**src/rtl/pipe_stage_buf_pkg.sv**
```systemverilog
// Shared definitions for the inter-stage pipeline buffers: boundary widths,
// EX/MEM field layout, bubble constants and a pointer-wrap helper.
package pipe_pkg;

    // Bundle widths of each stage boundary.
    localparam int IF_ID_W  = 64;
    localparam int ID_EX_W  = 148;
    localparam int EX_MEM_W = 112;
    localparam int MEM_WB_W = 104;

    // EX/MEM field positions, MSB-first numbering [0:EX_MEM_W-1].
    localparam int EXM_NEXTPC_LO     = 0;
    localparam int EXM_NEXTPC_HI     = 31;
    localparam int EXM_OPB_LO        = 32;
    localparam int EXM_OPB_HI        = 63;
    localparam int EXM_DESTREG_LO    = 64;
    localparam int EXM_DESTREG_HI    = 68;
    localparam int EXM_ALURESULT_LO  = 69;
    localparam int EXM_ALURESULT_HI  = 100;
    localparam int EXM_PCTOREG       = 101;
    localparam int EXM_REGTOPC       = 102;
    localparam int EXM_JUMP          = 103;
    localparam int EXM_BRANCH        = 104;
    localparam int EXM_BRANCHZERO    = 105;
    localparam int EXM_REGWRITE      = 106;
    localparam int EXM_MEMTOREG      = 107;
    localparam int EXM_MEMWRITE      = 108;
    localparam int EXM_LOADSIGN      = 109;
    localparam int EXM_DSIZE_LO      = 110;
    localparam int EXM_DSIZE_HI      = 111;

    // Default bubbles: every control bit deasserted, so the word acts as a NOP.
    localparam logic [0:IF_ID_W-1]  IF_ID_BUBBLE  = {IF_ID_W{1'b0}};
    localparam logic [0:ID_EX_W-1]  ID_EX_BUBBLE  = {ID_EX_W{1'b0}};
    localparam logic [0:EX_MEM_W-1] EX_MEM_BUBBLE = {EX_MEM_W{1'b0}};
    localparam logic [0:MEM_WB_W-1] MEM_WB_BUBBLE = {MEM_WB_W{1'b0}};

    // What the buffer does to its occupancy this cycle ({push, pop}).
    typedef enum logic [1:0] {
        OP_IDLE = 2'b00,
        OP_POP  = 2'b01,
        OP_PUSH = 2'b10,
        OP_BOTH = 2'b11
    } buf_op_e;

    // Advance a circular pointer; depth need not be a power of two.
    function automatic logic [31:0] wrap_inc(input logic [31:0] ptr, input int unsigned depth);
        logic [31:0] last;
        last = depth - 32'd1;
        if (ptr == last) begin
            return 32'd0;
        end else begin
            return ptr + 32'd1;
        end
    endfunction

endpackage

```
**src/rtl/pipe_stage_buf_if.sv**
```systemverilog
// Upstream/downstream valid-ready handshake bundle of one pipeline buffer.
// The slave view belongs to the buffer, the master view to its environment.
interface pipe_stage_buf_if import pipe_pkg::*; #(
    parameter int WIDTH = EX_MEM_W
);
    logic             in_valid;
    logic             in_ready;
    logic [0:WIDTH-1] in_data;
    logic             out_valid;
    logic             out_ready;
    logic [0:WIDTH-1] out_data;

    modport master (
        output in_valid, in_data, out_ready,
        input  in_ready, out_valid, out_data
    );

    modport slave (
        input  in_valid, in_data, out_ready,
        output in_ready, out_valid, out_data
    );
endinterface

```
**src/rtl/pipe_stage_buf.sv**
```systemverilog
// Pipeline stage buffer: DEPTH-entry circular skid store with valid/ready on
// both sides, flush with bubble insertion and a saturating stall counter.
// All outputs come straight from registers; the next head word is computed
// ahead of the edge so out_data never depends combinationally on the inputs.
module pipe_stage_buf import pipe_pkg::*; #(
    parameter int               WIDTH  = EX_MEM_W,
    parameter int               DEPTH  = 2,
    parameter logic [0:WIDTH-1] BUBBLE = {WIDTH{1'b0}}
) (
    input  logic                       clk,
    input  logic                       reset,
    input  logic                       flush,
    pipe_stage_buf_if.slave            bus,
    output logic [$clog2(DEPTH+1)-1:0] count,
    output logic [15:0]                stall_cycles
);

    localparam int PTR_W = (DEPTH > 1) ? $clog2(DEPTH) : 1;
    localparam int CNT_W = $clog2(DEPTH + 1);

    logic [0:WIDTH-1] mem_r [DEPTH];
    logic [PTR_W-1:0] rd_ptr_r;
    logic [PTR_W-1:0] wr_ptr_r;
    logic [CNT_W-1:0] count_r;
    logic             out_valid_r;
    logic             in_ready_r;
    logic [0:WIDTH-1] out_data_r;
    logic [15:0]      stall_r;

    logic             push_s;
    logic             pop_s;
    buf_op_e          op_s;
    logic [PTR_W-1:0] rd_ptr_nxt_s;
    logic [PTR_W-1:0] wr_ptr_nxt_s;
    logic [PTR_W-1:0] rd_ptr_inc_s;
    logic [PTR_W-1:0] wr_ptr_inc_s;
    logic [CNT_W-1:0] count_nxt_s;
    logic [0:WIDTH-1] out_data_nxt_s;

    assign push_s = bus.in_valid && in_ready_r && !flush;
    assign pop_s  = out_valid_r && bus.out_ready && !flush;
    assign op_s   = buf_op_e'({push_s, pop_s});

    assign rd_ptr_inc_s = PTR_W'(wrap_inc(32'(rd_ptr_r), DEPTH));
    assign wr_ptr_inc_s = PTR_W'(wrap_inc(32'(wr_ptr_r), DEPTH));

    // Next pointers and occupancy; flush wins over any push or pop.
    always_comb begin
        rd_ptr_nxt_s = rd_ptr_r;
        wr_ptr_nxt_s = wr_ptr_r;
        count_nxt_s  = count_r;
        if (flush) begin
            rd_ptr_nxt_s = {PTR_W{1'b0}};
            wr_ptr_nxt_s = {PTR_W{1'b0}};
            count_nxt_s  = {CNT_W{1'b0}};
        end else begin
            case (op_s)
                OP_PUSH: begin
                    wr_ptr_nxt_s = wr_ptr_inc_s;
                    count_nxt_s  = count_r + CNT_W'(1);
                end
                OP_POP: begin
                    rd_ptr_nxt_s = rd_ptr_inc_s;
                    count_nxt_s  = count_r - CNT_W'(1);
                end
                OP_BOTH: begin
                    rd_ptr_nxt_s = rd_ptr_inc_s;
                    wr_ptr_nxt_s = wr_ptr_inc_s;
                end
                OP_IDLE: begin
                    count_nxt_s = count_r;
                end
                default: begin
                    count_nxt_s = count_r;
                end
            endcase
        end
    end

    // Head word for next cycle: bubble when empty, the incoming word when it
    // lands directly at the new head slot, otherwise the stored entry.
    always_comb begin
        out_data_nxt_s = BUBBLE;
        if (count_nxt_s == {CNT_W{1'b0}}) begin
            out_data_nxt_s = BUBBLE;
        end else if (push_s && (wr_ptr_r == rd_ptr_nxt_s)) begin
            out_data_nxt_s = bus.in_data;
        end else begin
            out_data_nxt_s = mem_r[rd_ptr_nxt_s];
        end
    end

    // Entry storage; contents carry no reset value.
    always_ff @(posedge clk) begin
        if (!reset && push_s) begin
            mem_r[wr_ptr_r] <= bus.in_data;
        end
    end

    // Control state, registered outputs and the saturating stall counter.
    always_ff @(posedge clk) begin
        if (reset) begin
            rd_ptr_r    <= {PTR_W{1'b0}};
            wr_ptr_r    <= {PTR_W{1'b0}};
            count_r     <= {CNT_W{1'b0}};
            out_valid_r <= 1'b0;
            in_ready_r  <= 1'b1;
            out_data_r  <= BUBBLE;
            stall_r     <= 16'h0000;
        end else begin
            rd_ptr_r    <= rd_ptr_nxt_s;
            wr_ptr_r    <= wr_ptr_nxt_s;
            count_r     <= count_nxt_s;
            out_valid_r <= (count_nxt_s != {CNT_W{1'b0}});
            in_ready_r  <= (count_nxt_s < CNT_W'(DEPTH));
            out_data_r  <= out_data_nxt_s;
            if (out_valid_r && !bus.out_ready && (stall_r != 16'hFFFF)) begin
                stall_r <= stall_r + 16'd1;
            end
        end
    end

    assign bus.in_ready  = in_ready_r;
    assign bus.out_valid = out_valid_r;
    assign bus.out_data  = out_data_r;
    assign count         = count_r;
    assign stall_cycles  = stall_r;

endmodule
```
**src/flat_wrapper.sv**
```systemverilog
// flat-port wrapper written by rule: the top's interface ports become plain ports
module pipe_stage_buf_flat import pipe_pkg::*;
#(
    parameter int               WIDTH  = EX_MEM_W,
    parameter int               DEPTH  = 2,
    parameter logic [0:WIDTH-1] BUBBLE = {WIDTH{1'b0}}
)
  (clk, reset, flush, count, stall_cycles, bus_in_valid, bus_in_data, bus_out_ready, bus_in_ready, bus_out_valid, bus_out_data);
  pipe_stage_buf_if #(.WIDTH(WIDTH)) bus_i ();
  input  logic clk;
  input  logic reset;
  input  logic flush;
  output logic [$clog2(DEPTH+1)-1:0] count;
  output logic [15:0] stall_cycles;
  input wire logic [$bits(bus_i.in_valid)-1:0] bus_in_valid;
  input wire logic [$bits(bus_i.in_data)-1:0] bus_in_data;
  input wire logic [$bits(bus_i.out_ready)-1:0] bus_out_ready;
  output wire logic [$bits(bus_i.in_ready)-1:0] bus_in_ready;
  output wire logic [$bits(bus_i.out_valid)-1:0] bus_out_valid;
  output wire logic [$bits(bus_i.out_data)-1:0] bus_out_data;
  assign bus_i.in_valid = bus_in_valid;
  assign bus_i.in_data = bus_in_data;
  assign bus_i.out_ready = bus_out_ready;
  assign bus_in_ready = bus_i.in_ready;
  assign bus_out_valid = bus_i.out_valid;
  assign bus_out_data = bus_i.out_data;
  pipe_stage_buf #(.WIDTH(WIDTH), .DEPTH(DEPTH), .BUBBLE(BUBBLE)) u_core (.clk(clk), .reset(reset), .flush(flush), .bus(bus_i), .count(count), .stall_cycles(stall_cycles));
endmodule
```
**config.mk**
```make
export PLATFORM = asap7
export DESIGN_NAME = pipe_stage_buf_flat
export DESIGN_NICKNAME = d
export VERILOG_FILES = /design/src/rtl/pipe_stage_buf_pkg.sv /design/src/rtl/pipe_stage_buf_if.sv /design/src/rtl/pipe_stage_buf.sv /design/src/flat_wrapper.sv
export SDC_FILE = /design/constraint.sdc
export NUM_CORES = 1
export LEC_CHECK = 0
export ABC_CLOCK_PERIOD_IN_PS = 380
export BUFFER_PORTS_ARGS = -buffer_cell BUFx2_ASAP7_75t_R
export CAP_MARGIN = 20
export CORE_UTILIZATION = 55
export CORNER = TC
export CTS_BUF_LIST = BUFx8_ASAP7_75t_R
export DETAILED_ROUTE_END_ITERATION = 16
export PLACE_DENSITY = 0.78
export RECOVER_POWER = 25
export SYNTH_ARGS = -nofsm -noshare
export SYNTH_HDL_FRONTEND = slang
export SYNTH_SLANG_ARGS = --single-unit
```
**constraint.sdc**
```tcl
# times in ps, capacitances in fF
create_clock -name clk -period 380 [get_ports clk]
set_input_delay 57 -clock clk [delete_from_list [all_inputs] [get_ports clk]]
set_output_delay 57 -clock clk [all_outputs]
set_load 2 [all_outputs]
```
==> run summary, run 1 <==
clock network fraction of design power = 30.6%
Post-Synthesis Cells = 1957
Post-synth ARST share = 0%
Comb pwr share = 19.6%
largest cells by area after synthesis = DFFHQNx1 (44%), AO21x1 (11%), AND2x2 (7.1%), INVx1 (5.9%), OA211x2 (5.8%)
Ys Warns = 1
R2R cell count = 6
top cell type's share of synthesized area = 43.9%
WP data required = 451 ps
Setup CP Type = register to register
Post-Syn Area = 238 um^2
Hold WC Path Type = primary input to register
Num CTS Buffers = 43
H-Tree Depth = 2
f_max = 2.87 GHz
post-cts sizing count = 0
startpoint types = register
Slew @ Worst Pin = 252 ps
skew final = 7.31 ps
R2R Setup Slk = 32 ps
WHS = 10.4 ps
total global routing overflow = 0
Yosys reg bits = 358
Worst EP arrival = 419 ps
Residual DRC = 0
share of cells above drive strength 1 = 38.0%
CP peak stage delay = 74 ps
LEAKAGE = 264 nW
ant diodes = 0
crit share post-route = 91.7%
Yosys cell types = 28
total wire length = 5.51 mm
Port Buffers = 248
Top Ports = 249
number of global-route vias before repair = 17000
CTS tree = done
Setup Buffers After CTS = 0
clock sink count = 358
Slew headroom = 21.1%
Total GRT Usage = 12.6%
reg2reg end = u_core.bus.out_data[53]
P_int = 0.00224 W
worst skew pair latency = 88 ps
final setup fails = 0
vias per cell = 7.77
Setup TNS = 0 ps
Hold Vio Cnt, Final = 0
crit path to = u_core.bus.out_data[53]
Area Growth Syn to Fin = 11.4%
CP bufs+invs = 2
power per standard cell area = 11200 nW/um^2
dpl ws = 45.9 ps
CP Max Fanout = 107
crit path from = u_core.bus.out_valid
hold_buf cts = 43
pin count of the biggest net entering global routing = 113
RSZ-0062 raised after global routing = no
slowest cell on the critical path = DFFHQNx1
initial drt markers = 510
Worst R2R Start = u_core.bus.out_valid
Starting Density = 55.8%
Sequential Power Share = 49.7%
Fillers = 2240
core area = 426 um^2
Peak VDD IR = 4.08 mV
count leader, synth = DFFHQNx1
most used cell along the critical path = AND4x1
syn avg cell area = 0.121 um^2
wire length per cell = 2.36 um
chip height = 22.8 um
via total after detailed routing = 18100
Worst Setup Slack, final = 31.6 ps
status = finished, final reports clean
worst path cell trace = INVx3, AND4x1, BUFx24, OR3x1, AND4x1, OA211x2
Root Driver = BUFx8
first-pass GRT wire length = 8.50 mm
CP Capture Type = register
maximum buffer depth of the clock tree = 3
number of placement rows = 76
GPL Wtd Cong = 0.538
crit-path leading delay family = simple AND/OR/NAND/NOR gates
Psw = 0.000739 W
Final Max Slew Viols = 0
Net Sw Frac = 24.8%
critical path depth = 6
Die Footprint = 519 um^2
Final nets = 2263
Syn Nets = 2074
Final HPWL DP = 3.11 mm
minimum clock period = 348 ps
Commonest cells post-synth = DFFHQNx1 (358), INVx1 (318), AO21x1 (299), AND2x2 (193), BUFx2 (134)
Max Cap Viol = 0
clk slew on worst S/H paths = 15 ps
Pre-Repair DR Iteration Count = 4
Main synth FF type = DFFHQNx1
post-route ant nets = 0
total power = 0.00298 W
Die X = 22.8 um
Yosys top cell by area = DFFHQNx1
post-synthesis sequential area ratio = 43.9%
## cell usage in the layout (no fill, tap or decap), types with 10 or more instances in the layout
cell        n
DFFHQNx1  358
INVx1     331
NOR2x1     45
AND2x2    193
BUFx6f     14
OA21x2    116
OR3x1     123
BUFx8      56
NAND2x1    10
AND4x1    116
AO21x1    297
BUFx2     292
OA211x2   118
OAI21x1    44
## worst min-delay path: cells and delay by family
family	cells	cell delay, ps
and+or+nand+nor	1	20
buffers and inverters	1	17
AOI/OAI and AO/OA	1	17
## how the worst min path moves through the flow
stage / slack [ps] / cells after the start / end / start
final: 10 / 3 / u_core.mem_r[0][47] / bus_in_data[47]
after CTS: 7 / 3 / u_core.mem_r[1][15] / bus_in_data[15]
after global routing: 5 / 3 / u_core.mem_r[1][24] / bus_in_data[24]
after global placement: 57 / 1 / u_core.stall_cycles[15] / u_core.stall_cycles[15]
after detailed placement: 57 / 1 / u_core.stall_cycles[15] / u_core.stall_cycles[15]
after floorplan: 52 / 1 / u_core.stall_cycles[15] / reset
## power by group through the flow
stage	registers (W)	logic, W	clock network [W]
after floorplan	0.00151	0.000485	0
after global placement	0.00151	0.000563	0
after detailed placement	0.00152	0.000570	0
after CTS	0.00148	0.000582	0.000916
after global routing	0.00149	0.000613	0.000953
final	0.00148	0.000584	0.000912
## kinds of logic (layout without fill, tap and decap cells)
group / count (synthesis) / after routing / share of synthesized area [%]
AO/OA/AOI/OAI: 580 / 580 / 24.1
buffers and inverters: 496 / 716 / 11.6
AND/OR/NAND/NOR: 515 / 515 / 19.8
XOR/XNOR: 8 / 8 / 0.540
flip-flops: 358 / 358 / 43.9
## through the flow
| stage | utilization (%) | cells | instance area, um^2 |
|---|---|---|---|
| after floorplan | - | 1957 | 238 |
| after global placement | 58.9 | 2210 | 251 |
| after detailed placement | 58.9 | 2210 | 251 |
| after CTS | 62.2 | 2329 | 265 |
| after global routing | 62.2 | 2329 | 265 |
| final | 62.2 | 2329 | 265 |
## layer usage
layer | GRT usage, % | vias to the layer above | routed length [um]
M2 | 28.1 | 9595 | 1870
M6 | 0 | 0 | 0
M4 | 3.03 | 214 | 692
M1 | - | 6879 | -
M7 | 0 | - | 0
M3 | 26.7 | 1396 | 2710
M5 | 3.51 | 2 | 232
## state kept, by name (all words and copies together) (netlist names)
name                  flops
u_core.mem_r            224
u_core.bus.out_data     112
u_core.stall_cycles      16
u_core.count              2
u_core.bus.in_ready       1
u_core.bus.out_valid      1
u_core.rd_ptr_r           1
u_core.wr_ptr_r           1
## area by class of cell
type | count | area (um^2) | area share [%]
multi-input combinational | 1103 | 106 | 39.9
sequential | 358 | 104 | 39.4
timing repair buffer | 318 | 25.2 | 9.51
inverter | 322 | 14.2 | 5.35
clock buffer | 56 | 9.80 | 3.70
tap | 152 | 4.43 | 1.67
clock inverter | 20 | 1.11 | 0.418
Power figures use the tool's default switching activity.
==> run 2: changes to the inputs <==
- BUFFER_PORTS_ARGS: -buffer_cell BUFx2_ASAP7_75t_R -> unset
- DONT_BUFFER_PORTS: unset -> 1
- PLACE_DENSITY: 0.78 -> 0.73
==> run 2 against run 1 <==
Effect of this change:
- final cell count is 5.5% lower
- critical endpoint is now u_core.bus.out_data[66]
- largest cell class unchanged
- largest power group unchanged
- sequential share of layout area up 1.6 points
- worst setup slack got worse by 9.8 ps
==> run summary, run 2 (synthesis results as in run 1) <==
via total after detailed routing = 17500 (-3.1%)
H-Tree Depth = 2 (unchanged)
Final HPWL DP = 3.00 mm (-3.5%)
Top reg by flops = u_core.mem_r
Final Max Slew Viols = 0 (unchanged)
startpoint types = register
crit share post-route = 94.3% (+2.6 points)
total wire length = 5.40 mm (-1.9%)
Residual DRC = 0 (unchanged)
Die X = 22.8 um (unchanged)
WP data required = 456 ps (+5 ps)
f_max = 2.79 GHz (-2.7%)
Hold WC Path Type = primary input to register
Port Buffers = 0 (-100%)
CTS tree = done
Peak VDD IR = 4.38 mV (+7.3%)
hold_buf cts = 157 (+270%)
clk slew on worst S/H paths = 15 ps (about the same)
post-route ant nets = 0 (unchanged)
WL M4 = 649 um (-6.2%)
Top Ports = 249 (unchanged)
skew final = 5.35 ps (-1.96 ps)
ant diodes = 0 (unchanged)
Root Driver = BUFx8
vias per cell = 7.97 (+2.6%)
Starting Density = 55.8% (unchanged)
M2 WL = 1.97 mm (+5.7%)
power per standard cell area = 11500 nW/um^2 (+2.4%)
CP Capture Type = register
Setup CP Type = register to register
Slew headroom = 26.4% (+5.3 points)
Max Cap Viol = 0 (unchanged)
core area = 426 um^2 (unchanged)
share of cells above drive strength 1 = 33.8% (-4.2 points)
minimum clock period = 358 ps (+9.78 ps)
final setup fails = 0 (unchanged)
total global routing overflow = 0 (unchanged)
Hold Vio Cnt, Final = 0 (unchanged)
Setup Buffers After CTS = 0 (unchanged)
LEAKAGE = 247 nW (-6.5%)
number of placement rows = 76 (unchanged)
status = finished, final reports clean
RSZ-0062 raised after global routing = no
number of global-route vias before repair = 16300 (-3.8%)
worst skew pair latency = 85 ps (-3 ps)
pin count of the biggest net entering global routing = 154 (+36%)
WL M3 = 2.57 mm (-5.2%)
number of flip-flops under the largest register name = 224 (unchanged)
R2R Setup Slk = 22 ps (-10 ps)
post-cts sizing count = 0 (unchanged)
Setup TNS = 0 ps (unchanged)
Num CTS Buffers = 43 (unchanged)
Final nets = 2133 (-5.7%)
chip height = 22.8 um (unchanged)
Total GRT Usage = 12.3% (-0.26 points)
Slew @ Worst Pin = 235 ps (-17.0 ps)
Pre-Repair DR Iteration Count = 6 (+2)
CP Max Fanout = 47 (-56%)
wire length per cell = 2.46 um (+3.9%)
first-pass GRT wire length = 8.35 mm (-1.8%)
commonest cells after routing, fill and taps aside = DFFHQNx1 (358), INVx1 (338), AO21x1 (297)
clock sink count = 358 (unchanged)
initial drt markers = 454 (-11%)
GPL Wtd Cong = 0.541 (+0.52%)
Die Footprint = 519 um^2 (unchanged)
Area Growth Syn to Fin = 7.09%
Worst EP arrival = 434 ps (+15 ps)
maximum buffer depth of the clock tree = 3 (unchanged)
commonest non-fill, non-tap cell in the layout = DFFHQNx1
WHS = 9.11 ps (-1.29 ps)
## run 2: changes by cell type in the layout (fill, tap and decap cells not counted), sizes merged
cell / before / now
BUF: 374 / 238
INV: 342 / 349
## run 2: final timing paths
kind	startpoint	to	depth (start not counted)
setup / recovery	u_core.bus.in_ready	u_core.bus.out_data[66]	6
setup reg to reg	u_core.bus.in_ready	u_core.bus.out_data[66]	6
hold / removal	bus_in_valid	u_core.wr_ptr_r	3
hold reg to reg	u_core.mem_r[0][109]	u_core.mem_r[0][109]	2
## run 2: worst max-delay path, cell delays in order, from the launching register on
cell	delay, ps
DFFHQNx1	70
INVx1	37
OA211x2	54
OR3x1	33
AO31x2	25
BUFx3	43
OA211x2	68
## run 2: routing by layer
| layer | GRT usage, % | up-vias | part of all wire [%] |
|---|---|---|---|
| M1 | - | 6620 | - |
| M2 | 28.9 | 9363 | 37 |
| M3 | 25.0 | 1334 | 48 |
| M4 | 3.12 | 212 | 12 |
| M5 | 3.22 | 0 | 3.8 |
| M6 | 0 | 0 | 0 |
| M7 | 0 | - | 0 |
## run 2: where the power goes
group	leakage [nW]	total [W]	internal, W	switching (W)
Combinational	154	0.000592	0.000330	0.000262
Clock	12.9	0.000856	0.000458	0.000398
Sequential	80.7	0.00148	0.00141	0.0000747
Total	247	0.00293	0.00219	0.000734
## run 2: through the flow
step | cell area [um^2] | instances | power (W) | worst slack, ps | util (%)
global route | 254 | 2200 | 0.00301 | 9.17 | 59.8
detailed placement | 233 | 1966 | 0.00203 | 45.2 | 54.7
floorplan | 238 | 1957 | 0.00199 | 77.0 | -
finish | 254 | 2200 | 0.00293 | 21.8 | 59.8
global placement | 233 | 1966 | 0.00203 | 48.4 | 54.7
CTS | 254 | 2200 | 0.00293 | 41.4 | 59.8
## run 2: cell type report
class,count,area [um^2]
clock buffers,50,8.75
inverters,322,14.1
flip-flops and latches,358,104
multi-input cells,1103,106
well taps,152,4.43
clock inverters,27,1.34
fillers,2212,171
repair buffers,188,15.7
==> run 3: changes to the inputs <==
- ABC_CLOCK_PERIOD_IN_PS: 380 -> 420
- clock period: 380 -> 420 ps (I/O delays scaled with it)
==> run 3 against run 2 <==
Effect of this change:
- power is 7.3% lower
- sequential cell count stayed put
- critical path depth stayed put
- sequential power is 9% lower
- final cell count hardly changed
- largest power group unchanged
==> run summary, run 3 (synthesis results as in run 1) <==
clk slew on worst S/H paths = 16 ps (about the same)
H-Tree Depth = 2 (unchanged)
number of flip-flops under the largest register name = 224 (unchanged)
Total GRT Usage = 12.9% (+0.58 points)
core area = 426 um^2 (unchanged)
Final Max Slew Viols = 0 (unchanged)
GPL Wtd Cong = 0.525 (-2.9%)
CP Capture Type = register
Final HPWL DP = 2.99 mm (-0.25%)
Pre-Repair DR Iteration Count = 4 (-2)
status = finished, final reports clean
Die X = 22.8 um (unchanged)
ant diodes = 0 (unchanged)
clock sink count = 358 (unchanged)
Max Cap Viol = 0 (unchanged)
Final nets = 2135 (+0.094%)
number of placement rows = 76 (unchanged)
power per standard cell area = 10600 nW/um^2 (-7.6%)
Fillers = 2164 (-2.2%)
Slew @ Worst Pin = 247 ps (+12.0 ps)
Area Growth Syn to Fin = 7.43%
CP bufs+invs = 2 (unchanged)
crit path from = u_core.bus.out_valid
Root Driver = BUFx8
total wire length = 5.64 mm (+4.3%)
worst path cell trace = INVx1, AND4x1, BUFx6f, OR3x1, AND4x1, OA211x2
minimum clock period = 396 ps (+38.1 ps)
Residual DRC = 0 (unchanged)
post-route ant nets = 0 (unchanged)
startpoint types = register
Setup CP Type = register to register
Port Buffers = 0 (unchanged)
commonest cells after routing, fill and taps aside = DFFHQNx1 (358), INVx1 (329), AO21x1 (297)
LEAKAGE = 247 nW (about the same)
Starting Density = 55.8% (unchanged)
Hold WC Path Type = primary input to register
Worst EP arrival = 468 ps (+33 ps)
RSZ-0062 raised after global routing = no
crit share post-route = 94.4% (about the same)
initial drt markers = 474 (+4.4%)
vias per cell = 8.05 (+1.0%)
Die Footprint = 519 um^2 (unchanged)
crit-path leading delay family = simple AND/OR/NAND/NOR gates
share of cells above drive strength 1 = 34.2% (+0.41 points)
Top reg by flops = u_core.mem_r
CP peak stage delay = 67 ps (-3 ps)
commonest non-fill, non-tap cell in the layout = DFFHQNx1
Worst R2R Start = u_core.bus.out_valid
via total after detailed routing = 17700 (+0.96%)
most used cell along the critical path = AND4x1
f_max = 2.52 GHz (-9.6%)
Top Ports = 249 (unchanged)
first-pass GRT wire length = 8.62 mm (+3.3%)
chip height = 22.8 um (unchanged)
worst hold start = bus_in_data[67]
Peak VDD IR = 4.72 mV (+7.6%)
total global routing overflow = 0 (unchanged)
post-cts sizing count = 0 (unchanged)
number of global-route vias before repair = 16500 (+0.98%)
Slew headroom = 22.7% (-3.7 points)
pin count of the biggest net entering global routing = 154 (unchanged)
skew final = 5.37 ps (+0.0229 ps)
worst skew pair latency = 84 ps (about the same)
Hold Vio Cnt, Final = 0 (unchanged)
slowest cell on the critical path = DFFHQNx1
WP data required = 491 ps (+35 ps)
CTS tree = done
wire length per cell = 2.56 um (+4.4%)
maximum buffer depth of the clock tree = 3 (unchanged)
final core occ = 60.0% (+0.19 points)
final setup fails = 0 (unchanged)
Setup TNS = 0 ps (unchanged)
Num CTS Buffers = 43 (unchanged)
CP Max Fanout = 99 (+110%)
run 3: path summary, 6_finish.rpt:
path | end | slack, ps | depth (start not counted)
hold reg to reg | u_core.mem_r[0][107] | 65 | 2
setup / recovery | u_core.bus.out_data[41] | 24 | 6
setup reg to reg | u_core.bus.out_data[41] | 24 | 6
hold / removal | u_core.bus.out_data[44] | 5 | 2
run 3: where the power goes:
| group | internal [W] | total, W | switching (W) |
|---|---|---|---|
| sequential | 0.00127 | 0.00134 | 0.0000674 |
| combinational | 0.000300 | 0.000534 | 0.000234 |
| clock | 0.000481 | 0.000842 | 0.000361 |
run 3: area by class of cell:
cell class | count | area (um^2) | share of cell area [%]
clock inverter | 15 | 0.802 | 0.314
timing repair buffer | 190 | 15.5 | 6.06
tap | 152 | 4.43 | 1.74
sequential | 358 | 104 | 40.9
inverter | 322 | 14.1 | 5.53
clock buffer | 59 | 10.3 | 4.04
multi-input combinational | 1103 | 106 | 41.4
run 3: through the flow:
step / power (W) / instances / cell area [um^2] / setup slack (ps) / hold WS, ps
2_1_floorplan: 0.00180 / 1957 / 238 / 117 / 53.3
3_3_place_gp: 0.00183 / 1962 / 232 / 72.7 / 55.5
3_5_place_dp: 0.00184 / 1962 / 232 / 71.1 / 56.5
4_1_cts: 0.00272 / 2193 / 255 / 72.6 / 1.76
5_1_grt: 0.00279 / 2199 / 255 / 21.6 / 0.0193
6_report: 0.00272 / 2199 / 255 / 23.7 / 5.50
run 3: timing repair:
action | in CTS | in global routing
setup buffers | 0 | 0
hold buffers | 157 | 6
endpoints found under the hold margin | 226 | 6
setup endpoints to repair | 0 | 0
run 3: worst register-to-register path, stage delays in order (launching register included):
cell and delay [ps]:
DFFHQNx1 67, INVx1 44, AND4x1 55, BUFx6f 60
OR3x1 99, AND4x1 31, OA211x2 27
run 3: per-layer routing:
| metal | wire length [um] | part of all wire, % | GRT usage [%] |
|---|---|---|---|
| M2 | 2000 | 35 | 29.9 |
| M3 | 2630 | 47 | 26.0 |
| M4 | 780 | 14 | 4.18 |
| M5 | 224 | 4.0 | 3.10 |
| M6 | 0 | 0 | 0 |
| M7 | 0 | 0 | 0 |
